### src/rtl/neander_x_control_if.sv
// neander_x_control_if
// Bundle of signals between the NEANDER-X sequencer and its datapath.
//   Inputs to the sequencer (driven by the datapath):
//     opcode[3:0], sub_opcode[3:0] : instruction register fields
//     flagN, flagZ                 : datapath condition flags
//   Outputs from the sequencer (consumed by the datapath):
//     mem_read, mem_write, pc_inc, pc_load, ac_load, ri_load, rem_load,
//     rdm_load, nz_load, addr_sel[1:0], alu_op[1:0], sp_inc, sp_dec,
//     mem_data_sel, io_write_ctrl, halted
// modport master is the sequencer side, modport slave the datapath side.
interface neander_x_control_if;
    logic [3:0] opcode;
    logic [3:0] sub_opcode;
    logic       flagN;
    logic       flagZ;
    logic       mem_read;
    logic       mem_write;
    logic       pc_inc;
    logic       pc_load;
    logic       ac_load;
    logic       ri_load;
    logic       rem_load;
    logic       rdm_load;
    logic       nz_load;
    logic [1:0] addr_sel;
    logic [1:0] alu_op;
    logic       sp_inc;
    logic       sp_dec;
    logic       mem_data_sel;
    logic       io_write_ctrl;
    logic       halted;

    modport master (
        input  opcode, sub_opcode, flagN, flagZ,
        output mem_read, mem_write, pc_inc, pc_load, ac_load, ri_load,
               rem_load, rdm_load, nz_load, addr_sel, alu_op, sp_inc,
               sp_dec, mem_data_sel, io_write_ctrl, halted
    );

    modport slave (
        output opcode, sub_opcode, flagN, flagZ,
        input  mem_read, mem_write, pc_inc, pc_load, ac_load, ri_load,
               rem_load, rdm_load, nz_load, addr_sel, alu_op, sp_inc,
               sp_dec, mem_data_sel, io_write_ctrl, halted
    );
endinterface

### src/rtl/neander_x_control.sv
// neander_x_control
// Moore sequencer for the NEANDER-X CPU: fetch, decode and execute one
// instruction at a time, driving every datapath control from one state
// register.
//   clk   : system clock, rising edge
//   reset : synchronous, active low; also forces all outputs to 0 while low
//   bus   : neander_x_control_if.master (instruction fields and flags in,
//           datapath control strobes out)
module neander_x_control (
    input  logic                       clk,
    input  logic                       reset,
    neander_x_control_if.master        bus
);

    // The ALU and IO terminal states are split per operation so that every
    // output is a function of the state alone.
    typedef enum logic [4:0] {
        F1, F2, F3, DEC,
        A1, A2, A3,
        STW, EXM_ADD, EXM_AND, EXM_OR, NOTX,
        JP, SKIP, LDX, IOX_IN, IOX_OUT,
        SPD, SPA, SWR, PRD, CWR, RRD,
        HALT
    } state_t;

    state_t state_q, state_d;

    // State register; reset restarts fetch, abandoning any instruction.
    always_ff @(posedge clk) begin
        if (!reset) state_q <= F1;
        else        state_q <= state_d;
    end

    // Next-state logic. Shared states pick their successor from RI, which
    // only changes in F3, so the fields are stable for the whole instruction.
    always_comb begin
        state_d = F1;
        case (state_q)
            F1:  state_d = F2;
            F2:  state_d = F3;
            F3:  state_d = DEC;
            DEC: begin
                case (bus.opcode)
                    4'h1, 4'h2, 4'h3, 4'h4, 4'h5,
                    4'h8, 4'hC, 4'hD, 4'hE: state_d = A1;
                    4'h6:                   state_d = NOTX;
                    4'h9:                   state_d = bus.flagN ? A1 : SKIP;
                    4'hA:                   state_d = bus.flagZ ? A1 : SKIP;
                    4'h7: begin
                        case (bus.sub_opcode)
                            4'h0:    state_d = SPD;
                            4'h1:    state_d = SPA;
                            4'h2:    state_d = A1;
                            4'h3:    state_d = SPA;
                            default: state_d = F1;
                        endcase
                    end
                    4'hF:                   state_d = HALT;
                    default:                state_d = F1;
                endcase
            end
            A1:  state_d = (bus.opcode == 4'hE) ? LDX : A2;
            A2: begin
                case (bus.opcode)
                    4'h1, 4'h2, 4'h3, 4'h4, 4'h5: state_d = A3;
                    4'h8, 4'h9, 4'hA:             state_d = JP;
                    4'hC:                         state_d = IOX_IN;
                    4'hD:                         state_d = IOX_OUT;
                    4'h7:                         state_d = SPD;
                    default:                      state_d = F1;
                endcase
            end
            A3: begin
                case (bus.opcode)
                    4'h1:    state_d = STW;
                    4'h4:    state_d = EXM_OR;
                    4'h5:    state_d = EXM_AND;
                    default: state_d = EXM_ADD;
                endcase
            end
            SPD: state_d = SPA;
            SPA: begin
                case (bus.sub_opcode)
                    4'h0:    state_d = SWR;
                    4'h1:    state_d = PRD;
                    4'h2:    state_d = CWR;
                    4'h3:    state_d = RRD;
                    default: state_d = F1;
                endcase
            end
            RRD:  state_d = JP;
            HALT: state_d = HALT;
            default: state_d = F1;
        endcase
    end

    // Output decode from the state register. The final reset gate keeps the
    // datapath quiet while reset is held, even though the state is already F1.
    always_comb begin
        bus.mem_read      = 1'b0;
        bus.mem_write     = 1'b0;
        bus.pc_inc        = 1'b0;
        bus.pc_load       = 1'b0;
        bus.ac_load       = 1'b0;
        bus.ri_load       = 1'b0;
        bus.rem_load      = 1'b0;
        bus.rdm_load      = 1'b0;
        bus.nz_load       = 1'b0;
        bus.addr_sel      = 2'b00;
        bus.alu_op        = 2'b00;
        bus.sp_inc        = 1'b0;
        bus.sp_dec        = 1'b0;
        bus.mem_data_sel  = 1'b0;
        bus.io_write_ctrl = 1'b0;
        bus.halted        = 1'b0;
        case (state_q)
            F1, A1: begin
                bus.addr_sel = 2'b01;
                bus.rem_load = 1'b1;
            end
            F2, A2: begin
                bus.mem_read = 1'b1;
                bus.rdm_load = 1'b1;
                bus.pc_inc   = 1'b1;
            end
            F3:   bus.ri_load  = 1'b1;
            A3:   bus.rem_load = 1'b1;
            STW:  bus.mem_write = 1'b1;
            EXM_ADD, EXM_AND, EXM_OR: begin
                bus.mem_read = 1'b1;
                bus.ac_load  = 1'b1;
                bus.nz_load  = 1'b1;
                if (state_q == EXM_AND) bus.alu_op = 2'b01;
                if (state_q == EXM_OR)  bus.alu_op = 2'b10;
            end
            NOTX: begin
                bus.ac_load = 1'b1;
                bus.nz_load = 1'b1;
                bus.alu_op  = 2'b11;
            end
            JP:   bus.pc_load = 1'b1;
            SKIP: bus.pc_inc  = 1'b1;
            LDX: begin
                bus.mem_read = 1'b1;
                bus.ac_load  = 1'b1;
                bus.nz_load  = 1'b1;
                bus.pc_inc   = 1'b1;
            end
            IOX_IN: begin
                bus.ac_load = 1'b1;
                bus.nz_load = 1'b1;
            end
            IOX_OUT: bus.io_write_ctrl = 1'b1;
            SPD:     bus.sp_dec = 1'b1;
            SPA: begin
                bus.addr_sel = 2'b10;
                bus.rem_load = 1'b1;
            end
            SWR: bus.mem_write = 1'b1;
            PRD: begin
                bus.mem_read = 1'b1;
                bus.ac_load  = 1'b1;
                bus.nz_load  = 1'b1;
                bus.sp_inc   = 1'b1;
            end
            CWR: begin
                bus.mem_write    = 1'b1;
                bus.mem_data_sel = 1'b1;
                bus.pc_load      = 1'b1;
            end
            RRD: begin
                bus.mem_read = 1'b1;
                bus.rdm_load = 1'b1;
                bus.sp_inc   = 1'b1;
            end
            HALT: bus.halted = 1'b1;
            default: ;
        endcase
        if (!reset) begin
            bus.mem_read      = 1'b0;
            bus.mem_write     = 1'b0;
            bus.pc_inc        = 1'b0;
            bus.pc_load       = 1'b0;
            bus.ac_load       = 1'b0;
            bus.ri_load       = 1'b0;
            bus.rem_load      = 1'b0;
            bus.rdm_load      = 1'b0;
            bus.nz_load       = 1'b0;
            bus.addr_sel      = 2'b00;
            bus.alu_op        = 2'b00;
            bus.sp_inc        = 1'b0;
            bus.sp_dec        = 1'b0;
            bus.mem_data_sel  = 1'b0;
            bus.io_write_ctrl = 1'b0;
            bus.halted        = 1'b0;
        end
    end

endmodule

### src/flat_wrapper.sv
// flat-port wrapper written by rule: the top's interface ports become plain ports
module neander_x_control_flat 
  (clk, reset, bus_opcode, bus_sub_opcode, bus_flagN, bus_flagZ, bus_mem_read, bus_mem_write, bus_pc_inc, bus_pc_load, bus_ac_load, bus_ri_load, bus_rem_load, bus_rdm_load, bus_nz_load, bus_addr_sel, bus_alu_op, bus_sp_inc, bus_sp_dec, bus_mem_data_sel, bus_io_write_ctrl, bus_halted);
  neander_x_control_if bus_i ();
  input  logic clk;
  input  logic reset;
  input wire logic [$bits(bus_i.opcode)-1:0] bus_opcode;
  input wire logic [$bits(bus_i.sub_opcode)-1:0] bus_sub_opcode;
  input wire logic [$bits(bus_i.flagN)-1:0] bus_flagN;
  input wire logic [$bits(bus_i.flagZ)-1:0] bus_flagZ;
  output wire logic [$bits(bus_i.mem_read)-1:0] bus_mem_read;
  output wire logic [$bits(bus_i.mem_write)-1:0] bus_mem_write;
  output wire logic [$bits(bus_i.pc_inc)-1:0] bus_pc_inc;
  output wire logic [$bits(bus_i.pc_load)-1:0] bus_pc_load;
  output wire logic [$bits(bus_i.ac_load)-1:0] bus_ac_load;
  output wire logic [$bits(bus_i.ri_load)-1:0] bus_ri_load;
  output wire logic [$bits(bus_i.rem_load)-1:0] bus_rem_load;
  output wire logic [$bits(bus_i.rdm_load)-1:0] bus_rdm_load;
  output wire logic [$bits(bus_i.nz_load)-1:0] bus_nz_load;
  output wire logic [$bits(bus_i.addr_sel)-1:0] bus_addr_sel;
  output wire logic [$bits(bus_i.alu_op)-1:0] bus_alu_op;
  output wire logic [$bits(bus_i.sp_inc)-1:0] bus_sp_inc;
  output wire logic [$bits(bus_i.sp_dec)-1:0] bus_sp_dec;
  output wire logic [$bits(bus_i.mem_data_sel)-1:0] bus_mem_data_sel;
  output wire logic [$bits(bus_i.io_write_ctrl)-1:0] bus_io_write_ctrl;
  output wire logic [$bits(bus_i.halted)-1:0] bus_halted;
  assign bus_i.opcode = bus_opcode;
  assign bus_i.sub_opcode = bus_sub_opcode;
  assign bus_i.flagN = bus_flagN;
  assign bus_i.flagZ = bus_flagZ;
  assign bus_mem_read = bus_i.mem_read;
  assign bus_mem_write = bus_i.mem_write;
  assign bus_pc_inc = bus_i.pc_inc;
  assign bus_pc_load = bus_i.pc_load;
  assign bus_ac_load = bus_i.ac_load;
  assign bus_ri_load = bus_i.ri_load;
  assign bus_rem_load = bus_i.rem_load;
  assign bus_rdm_load = bus_i.rdm_load;
  assign bus_nz_load = bus_i.nz_load;
  assign bus_addr_sel = bus_i.addr_sel;
  assign bus_alu_op = bus_i.alu_op;
  assign bus_sp_inc = bus_i.sp_inc;
  assign bus_sp_dec = bus_i.sp_dec;
  assign bus_mem_data_sel = bus_i.mem_data_sel;
  assign bus_io_write_ctrl = bus_i.io_write_ctrl;
  assign bus_halted = bus_i.halted;
  neander_x_control u_core (.clk(clk), .reset(reset), .bus(bus_i));
endmodule
### config.mk
export PLATFORM = asap7
export DESIGN_NAME = neander_x_control_flat
export DESIGN_NICKNAME = d
export VERILOG_FILES = /design/src/rtl/neander_x_control_if.sv /design/src/rtl/neander_x_control.sv /design/src/flat_wrapper.sv
export SDC_FILE = /design/constraint.sdc
export NUM_CORES = 1
export LEC_CHECK = 0
export CORE_MARGIN = 1
export CORE_UTILIZATION = 65
export CORNER = TC
export CTS_CLUSTER_SIZE = 24
export DETAILED_ROUTE_END_ITERATION = 6
export DONT_BUFFER_PORTS = 1
export MAX_ROUTING_LAYER = M5
export PLACE_DENSITY_LB_ADDON = 0.08
export SLEW_MARGIN = 10
export SYNTH_ARGS = -nofsm -noshare
export SYNTH_HDL_FRONTEND = slang
export SYNTH_SLANG_ARGS = --single-unit
### constraint.sdc
# times in ps, capacitances in fF
create_clock -name clk -period 414 [get_ports clk]
set_clock_uncertainty 10 [all_clocks]
set_input_delay 82.8 -clock clk [delete_from_list [all_inputs] [get_ports clk]]
set_output_delay 82.8 -clock clk [all_outputs]
set_load 2 [all_outputs]
### After elaboration in Yosys (flattened, before gate mapping)

Memory sizes are Yosys's and may differ from the RTL's.
Index checks and enable logic that the tools add are counted.

* register bits after elaboration: 5
* memory bits (read-only): 80
* input bits: 12
* output and inout bits: 18
* word-level logic and storage cells: 96
* memories kept: 1

Memory list
* (name not given): depth 16, bits a word 5, read ports 1, clocked after Yosys merged registers in 0, wr ports 0, RTL line neander_x_control.sv:64 `case (bus.opcode)`

* eq/ne operators: 40
* muxes and demuxes: 40
* reductions and logical operators: 14

Operators with widths (count)
* case mux 5 bit (11 select lines): 1
* == test 5 x 4 -> 1 bit, second input constant: 8
* == test 5 bit, second input constant: 8
* case mux 5 bit (6 select lines): 1
* == test 4 bit, second input constant: 7
* two-way mux 1 bit: 27
* == test 5 x 3 -> 1 bit, second input constant: 4
* case mux 5 bit (4 select lines): 1
* == test 4 x 2 -> 1 bit, second input constant: 4
* == test 4 x 3 -> 1 bit, second input constant: 4
* case mux 5 bit (3 select lines): 1
* two-way mux 4 bit: 3
* case mux 4 bit (3 select lines): 1
* == test 5 x 2 -> 1 bit, second input constant: 2
* OR reduction 3 bit: 3
* OR reduction 9 bit: 1
* == test 4 x 1 -> 1 bit, second input constant: 2
* case mux 2 bit (2 select lines): 2
* OR reduction 2 bit: 4
* OR reduction 4 bit: 2
* OR reduction 8 bit: 1
* OR reduction 7 bit: 1
* two-way mux 2 bit: 3
* == test 5 x 1 -> 1 bit, second input constant: 1
* other kinds (2): 2

### Depth between registers and ports, before layout

Gate-level depths: netlist (run 1).

* depth in word-level cells: 5
* depth in mapped cells: 6
* depth with buffers taken out: 5

### Worst setup path after synthesis (run 1)

No wires, ideal clock.

* path type: flip-flop to output port
* start point: register u_core.state_q[1]
* end point: output bus_nz_load
* data arrival time: 217.9 ps
* required time: 321.2 ps
* setup slack: 103.3 ps
* stages on the path, launching flop included: 6
* buffers on the path: 3
* path through: DFFHQNx1 BUFx2 BUFx2 AND4x1 OA21x2 BUFx2

* cells in the longest elaborated chain, start to end: 4
* elaborated cells on any way between the ends: 10
* those cells by class: eq/ne: 7; mux: 2; reduce/logical: 1

RTL lines
* start: declaration: RTL line neander_x_control.sv:26 `state_t state_q, state_d;`
* start signal: assignment: RTL line neander_x_control.sv:31 `else state_q <= state_d;`
* == test 5 x 4 -> 1 bit or == test 5 bit (tied branches)
* OR reduction 7 bit (no source line) *
* two-way mux 1 bit * (2 in a row)
* end: declaration: RTL line flat_wrapper.sv:19 `output wire logic [$bits(bus_i.nz_load)-1:0] bus_nz_load;`

Every way passes the cells marked *; elsewhere a longest branch is shown, timed or not.

### Final worst setup path (run 1)

* start point: register u_core.state_q[4]
* end point: output bus_rdm_load

* cells in the longest elaborated chain, start to end: 4
* elaborated cells on any way between the ends: 6
* those cells by class: eq/ne: 3; mux: 2; reduce/logical: 1

RTL lines
* == test 5 x 1 -> 1 bit (tied with other cells): RTL line neander_x_control.sv:116 `case (state_q)`
* OR reduction 3 bit (no source line) *
* two-way mux 1 bit *: RTL line neander_x_control.sv:116
* two-way mux 1 bit *: RTL line neander_x_control.sv:179 `if (!reset) begin`
* end: declaration: RTL line flat_wrapper.sv:18 `output wire logic [$bits(bus_i.rdm_load)-1:0] bus_rdm_load;`

Marked as above.

==> results of run 1 <==
## routing by layer
| metal | part of all wire | wire (um) |
|---|---|---|
| M7 | 0 | 0 |
| M6 | 0 | 0 |
| M5 | 0.063 | 22 |
| M4 | 0.089 | 31 |
| M3 | 0.47 | 165 |
| M2 | 0.37 | 129 |
## through the flow
step	hold WS, ps	total power [uW]	cells	instance area, sq um	util
2_1_floorplan	99.62	61.72	161	16.17	-
3_3_place_gp	104.5	61.68	185	16.29	0.6819
3_5_place_dp	105.7	62.05	185	16.29	0.6819
4_1_cts	66.02	77.47	189	16.58	0.6941
5_1_grt	67.76	80.51	189	16.58	0.6941
6_report	67.31	77.38	189	16.58	0.6941
## area by class of cell
cell class                 instances  area (sq um)
multi-input combinational        127         12.89
sequential                         5         1.458
inverter                          14        0.6269
clock buffer                       4        0.2916
timing repair buffer               3        0.2624
tap                               36         1.050
fill                             167         7.305
## cell usage in the layout, fill, tap and decap left out, types with 3 or more instances in the layout
cell | Yosys | routed
NOR2x1 | 11 | 11
AND4x1 | 11 | 11
XNOR2x2 | 3 | 3
AND5x1 | 4 | 4
AO21x1 | 18 | 18
BUFx3 | 2 | 3
OR3x1 | 7 | 7
OA21x2 | 8 | 8
OA211x2 | 6 | 6
INVx1 | 13 | 13
AOI21x1 | 3 | 3
OR4x1 | 4 | 4
AO32x1 | 5 | 5
OA31x2 | 3 | 3
DFFHQNx1 | 5 | 5
AND2x2 | 15 | 15
OR2x2 | 3 | 3
NAND2x1 | 5 | 5
AND3x1 | 16 | 16
BUFx2 | 12 | 4
## where the power goes
part	internal [uW]	switching (uW)
registers	16.5	3.54
logic	21.3	20.5
clock network	9.65	5.80
total	47.5	29.9
## worst paths after layout
path,from,cells past startpoint,end
max,u_core.state_q[4],4,bus_rdm_load
min reg2reg,u_core.state_q[3],2,u_core.state_q[0]
min,reset,2,u_core.state_q[4]
max reg2reg,u_core.state_q[4],5,u_core.state_q[2]
## logic make-up (layout without fill, tap and decap cells)
family                    after synthesis  in the layout  share of synthesized area
and+or+nand+nor                        77             77                     0.4409
AOI/OAI and AO/OA                      46             46                     0.3165
xor gates and xnor gates                4              4                    0.03968
DFF                                     5              5                    0.09017
buffers and inverters                  29             21                     0.1127
## worst max-delay path: cells and delay by family, from the launching register on
family / cells / cell delay, ps
flops: 1 / 104
compound gates: 1 / 20
simple gates: 3 / 118
==> metrics.cfg, run 1 <==
[worst_setup_path]
cp.arrival_ps = 280
cp.required_ps = 321
critPathLaunchType = flip-flop
worst_path_largest_cell_delay_ps = 104
r2r_setup_slack_ps = 95
end_kind = output pin
cp_cell_sequence = NOR2x1 > AND2x2 > AO21x1 > AND3x1
crit_path_top_delay_cell = DFFHQNx1
criticalPathCategory = reg2out
path_max_fanout = 17

[yosys]
yosys_warnings = 1
yosysMostFrequentCell = AO21x1
netlist_area_sq_um = 16.17
synthesis.nets = 173
synth_seq_cells = 5
post_synth.cell_area_avg_sq_um = 0.1004
syn_inst = 161
yosys-top-cells-area = AO21x1 9.7%, DFFHQNx1 9.0%, AND3x1 8.7%
synth_top_cell_by_area = AO21x1
seq_area_frac_synth = 0.09017
synthFlopType = DFFHQNx1
netlist_top_cells_count = 18 x AO21x1, 16 x AND3x1, 15 x AND2x2
async_flop_share = 0
ys_types = 26
yosysTopAreaCellShare = 0.09739

[placement]
io_buffers = 0
place_ws_ps = 81.20
dpl.hpwl_um = 262.7
gp_congestion = 0.5335

[clocking]
cts_tree = done
clkSinkCount = 5
cts_root_buf = BUFx2
cts_resized = 0
cts_buffers = 3
cts_hold_buffers = 0
postCtsSetupRepairBufs = 0
clockBufferDepth = 2
clk_latency_ps = 36
clk_pin_slew_worst_paths_ps = 12
htreeDepth = 1

[die]
num_io_pins = 30
row_count = 18
die_x_um = 6.987
die_y_um = 6.987
start_util = 0.6770
core-area_sq_um = 23.88
die_area_sq_um = 48.82

[timing]
worstMarginPinSlew_ps = 128.6
min_period_ps = 373.0
fin_ws_ps = 41.00
maxSlewViolCount = 0
setup-tns-final_ps = 0
grt_setup_unrepaired = false
relSlewSlack = 0.5982
fmax_ghz = 2.681
period_share = 0.9010
setup_viol = 0
finalHoldViolations = 0

[finish]
top_regs = u_core.state_q (5)
regMostFlops = u_core.state_q
area_growth_pct = 2.526
fin_nets = 166
diodes = 0
largest_reg_flops = 5
drive_above_1_share = 0.3137

[global_route]
grt_use_m3 = 0.1548
grt_pass1_vias = 1300
grt_pass1_wl_um = 563
grt_max_degree = 18
busiest_layer = M2
grt-ovfl-total = 0
m2_usage = 0.1989
grt_use_total = 0.1101
grt_util_m4 = 0.02190

[route]
drtIter0Drc = 66
finalWirelength_um = 348
dr.pass1.iters = 2
antenna_left = 0
drc = 0
vias = 1454
wl_per_cell_um = 1.841
drt-vias-per-instance = 7.693

[job]
maxCapViolations = 0

[power]
p_leak_uw = 0.01450
power.density_mw_per_mm2 = 4668
irDropWorstVdd_mv = 2.666

[min_path]
holdCritPathClass = in2reg

[run_status]
status = finished clean

No activity file was read; power rests on OpenSTA's default activity.
==> run 2: changes to the inputs <==
--- a/config.mk
+++ b/config.mk
@@ -8,11 +8,13 @@
 export CORE_MARGIN = 1
 export CORE_UTILIZATION = 65
 export CORNER = TC
+export CTS_BUF_LIST = BUFx8_ASAP7_75t_R
 export CTS_CLUSTER_SIZE = 24
 export DETAILED_ROUTE_END_ITERATION = 6
 export DONT_BUFFER_PORTS = 1
 export MAX_ROUTING_LAYER = M5
 export PLACE_DENSITY_LB_ADDON = 0.08
+export SETUP_SLACK_MARGIN = 50.0
 export SLEW_MARGIN = 10
 export SYNTH_ARGS = -nofsm -noshare
 export SYNTH_HDL_FRONTEND = slang
==> run 2 against run 1 <==
  * Sequential share of layout area shrank 0.066 points
  * Combinational power about the same
  * Critical path depth stayed put
  * Largest power group unchanged
  * First-iteration DRC count rose by 38%
  * Maximum frequency grew 5.4%
  * Clock power increased by 100%
  * Register-to-register slack gained 29 ps
  * Critical endpoint is now bus_pc_load
  * Clock-buffer cell count down 1
  * Via count grew 0.55%
  * Cell area increased by 1.8%
  * Critical path type unchanged
==> metrics.cfg, run 2 (same netlist as run 1, synthesis figures left out) <==
[worst_setup_path]
critPathLaunchType = flip-flop
path_max_fanout = 12  ; -5
r2r_setup_slack_ps = 124  ; +29 ps
reg2reg_from = u_core.state_q[2]
regToRegEndpoint = u_core.state_q[2]
end_kind = output pin
ff2ff_path_depth = 5  ; unchanged
cp.required_ps = 321  ; about the same
criticalPathCategory = reg2out
cp.arrival_ps = 261  ; -19 ps

[finish]
regMostFlops = u_core.state_q
fin_util = 0.7063  ; +0.01221
top_regs = u_core.state_q (5)
area_growth_pct = 4.330
fin_nets = 166  ; unchanged
final_cell_mix = 18 x AO21x1, 16 x AND3x1, 15 x AND2x2, 14 x INVx1
largest_reg_flops = 5  ; unchanged
drive_above_1_share = 0.3137  ; unchanged
layout_commonest_cell = AO21x1
diodes = 0  ; unchanged

[run_status]
status = finished clean

[timing]
grt_setup_unrepaired = false
setup-tns-final_ps = 0  ; unchanged
finalHoldViolations = 0  ; unchanged
setup_viol = 0  ; unchanged
fmax_ghz = 2.826  ; +5.4%
relSlewSlack = 0.6201  ; +0.02189
fin_ws_ps = 60.10  ; +19.10 ps
maxSlewViolCount = 0  ; unchanged
period_share = 0.8548  ; -0.04615
worstMarginPinSlew_ps = 121.6  ; -7.003 ps
min_period_ps = 353.9  ; -19.10 ps

[placement]
gp_congestion = 0.5335  ; unchanged
dpl.hpwl_um = 262.7  ; unchanged
io_buffers = 0  ; unchanged
place_ws_ps = 81.20  ; unchanged

[power]
p_sw_uw = 30.92  ; +3.5%
clock_power_share = 0.337  ; +0.137
power.density_mw_per_mm2 = 5550  ; +19%
switching_share = 0.3303  ; -0.05586
p_seq_frac = 0.215  ; -0.044
combPwrFrac = 0.447  ; -0.094
irDropWorstVdd_mv = 3.285  ; +23%
power.internal_uw = 62.69  ; +32%
finalPower_uw = 93.63  ; +21%
p_leak_uw = 0.01503  ; +3.6%

[route]
m2Wirelength_um = 129  ; unchanged
wl_m4_um = 33  ; +6.5%
top_layer = M5
antenna_left = 0  ; unchanged
drt-vias-per-instance = 7.735  ; +0.55%
finalWirelength_um = 350  ; +0.57%
vias = 1462  ; +0.55%
dr.pass1.iters = 3  ; +1
route.m3.wl_um = 165  ; unchanged
wl_per_cell_um = 1.852  ; +0.57%
drc = 0  ; unchanged
drtIter0Drc = 91  ; +38%

[die]
row_count = 18  ; unchanged
num_io_pins = 30  ; unchanged
die_y_um = 6.987  ; unchanged
start_util = 0.6770  ; unchanged
die_x_um = 6.987  ; unchanged
die_area_sq_um = 48.82  ; unchanged
core-area_sq_um = 23.88  ; unchanged

[min_path]
whs_endpoint = u_core.state_q[4]
whs_path_depth = 2  ; unchanged
hold_path_startpoint = reset
holdCritPathClass = in2reg

[global_route]
grt_max_degree = 18  ; unchanged
grt_use_total = 0.1101  ; unchanged
grt_pass1_wl_um = 562  ; -0.18%
grt-ovfl-total = 0  ; unchanged
grt_pass1_vias = 1296  ; -0.31%

[clocking]
cts_buffers = 3  ; unchanged
htreeDepth = 1  ; unchanged
clk_latency_ps = 41  ; +5 ps
cts_tree = done
clockBufferDepth = 2  ; unchanged
cts_root_buf = BUFx8
cts_hold_buffers = 0  ; unchanged
clk_pin_slew_worst_paths_ps = 10  ; -3 ps
clkSinkCount = 5  ; unchanged

[job]
maxCapViolations = 0  ; unchanged

-- run 2: changes by cell type in the layout (fill, tap and decap cells not counted) --
cell      before  now
INVx1         13   14
BUFx2          4    0
DFFHQNx1       5    4
DFFHQNx2       0    1
BUFx8          0    3
-- run 2: metrics by stage --
step	area, sq um	hold WS (ps)	std cells
4_1_cts	16.87	60.50	189
3_5_place_dp	16.29	105.7	185
5_1_grt	16.87	63.96	189
3_3_place_gp	16.29	104.5	185
2_1_floorplan	16.17	99.62	161
6_report	16.87	60.94	189
-- run 2: cell type report --
| class | count | area (sq um) |
|---|---|---|
| well taps | 36 | 1.050 |
| inverters | 14 | 0.6269 |
| flip-flops and latches | 5 | 1.473 |
| multi-input cells | 127 | 12.89 |
| fillers | 163 | 7.013 |
| clock buffers | 3 | 0.5249 |
| repair buffers | 3 | 0.2624 |
| clock inverters | 1 | 0.04374 |
-- run 2: power by group through the flow --
stage | combinational, uW | sequential [uW] | clock (uW)
after floorplan | 43.9 | 17.8 | 0
after global placement | 41.4 | 20.3 | 0
after detailed placement | 41.6 | 20.4 | 0
after CTS | 41.7 | 20.1 | 31.9
after global routing | 43.6 | 20.3 | 32.8
final | 41.9 | 20.2 | 31.6
-- run 2: repair_timing --
| item | in CTS | in global routing |
|---|---|---|
| setup endpoints to repair | 5 | 0 |
| setup buffers | 0 | 0 |
| resized for setup | 1 | 0 |
-- run 2: worst max path at each step --
stage	start	end	slack, ps	cells past startpoint
2_1_floorplan	u_core.state_q[1]	bus_nz_load	103	5
3_3_place_gp	u_core.state_q[4]	bus_rdm_load	88	4
3_5_place_dp	u_core.state_q[4]	bus_rdm_load	81	4
4_1_cts	u_core.state_q[4]	bus_mem_read	62	5
5_1_grt	u_core.state_q[4]	bus_mem_read	54	5
6_report	u_core.state_q[0]	bus_pc_load	60	4
-- run 2: routing by layer --
| layer | vias up | global-route usage |
|---|---|---|
| M7 | - | - |
| M6 | 0 | - |
| M5 | 0 | 0.03962 |
| M4 | 26 | 0.02190 |
| M3 | 102 | 0.1554 |
| M2 | 763 | 0.1982 |
| M1 | 571 | - |
-- run 2: worst max-delay path, cell delays in order (launching register included) --
cell and delay [ps]:
DFFHQNx1 86, INVx2 35, AND2x2 36, AO21x1 22
AND4x1 38
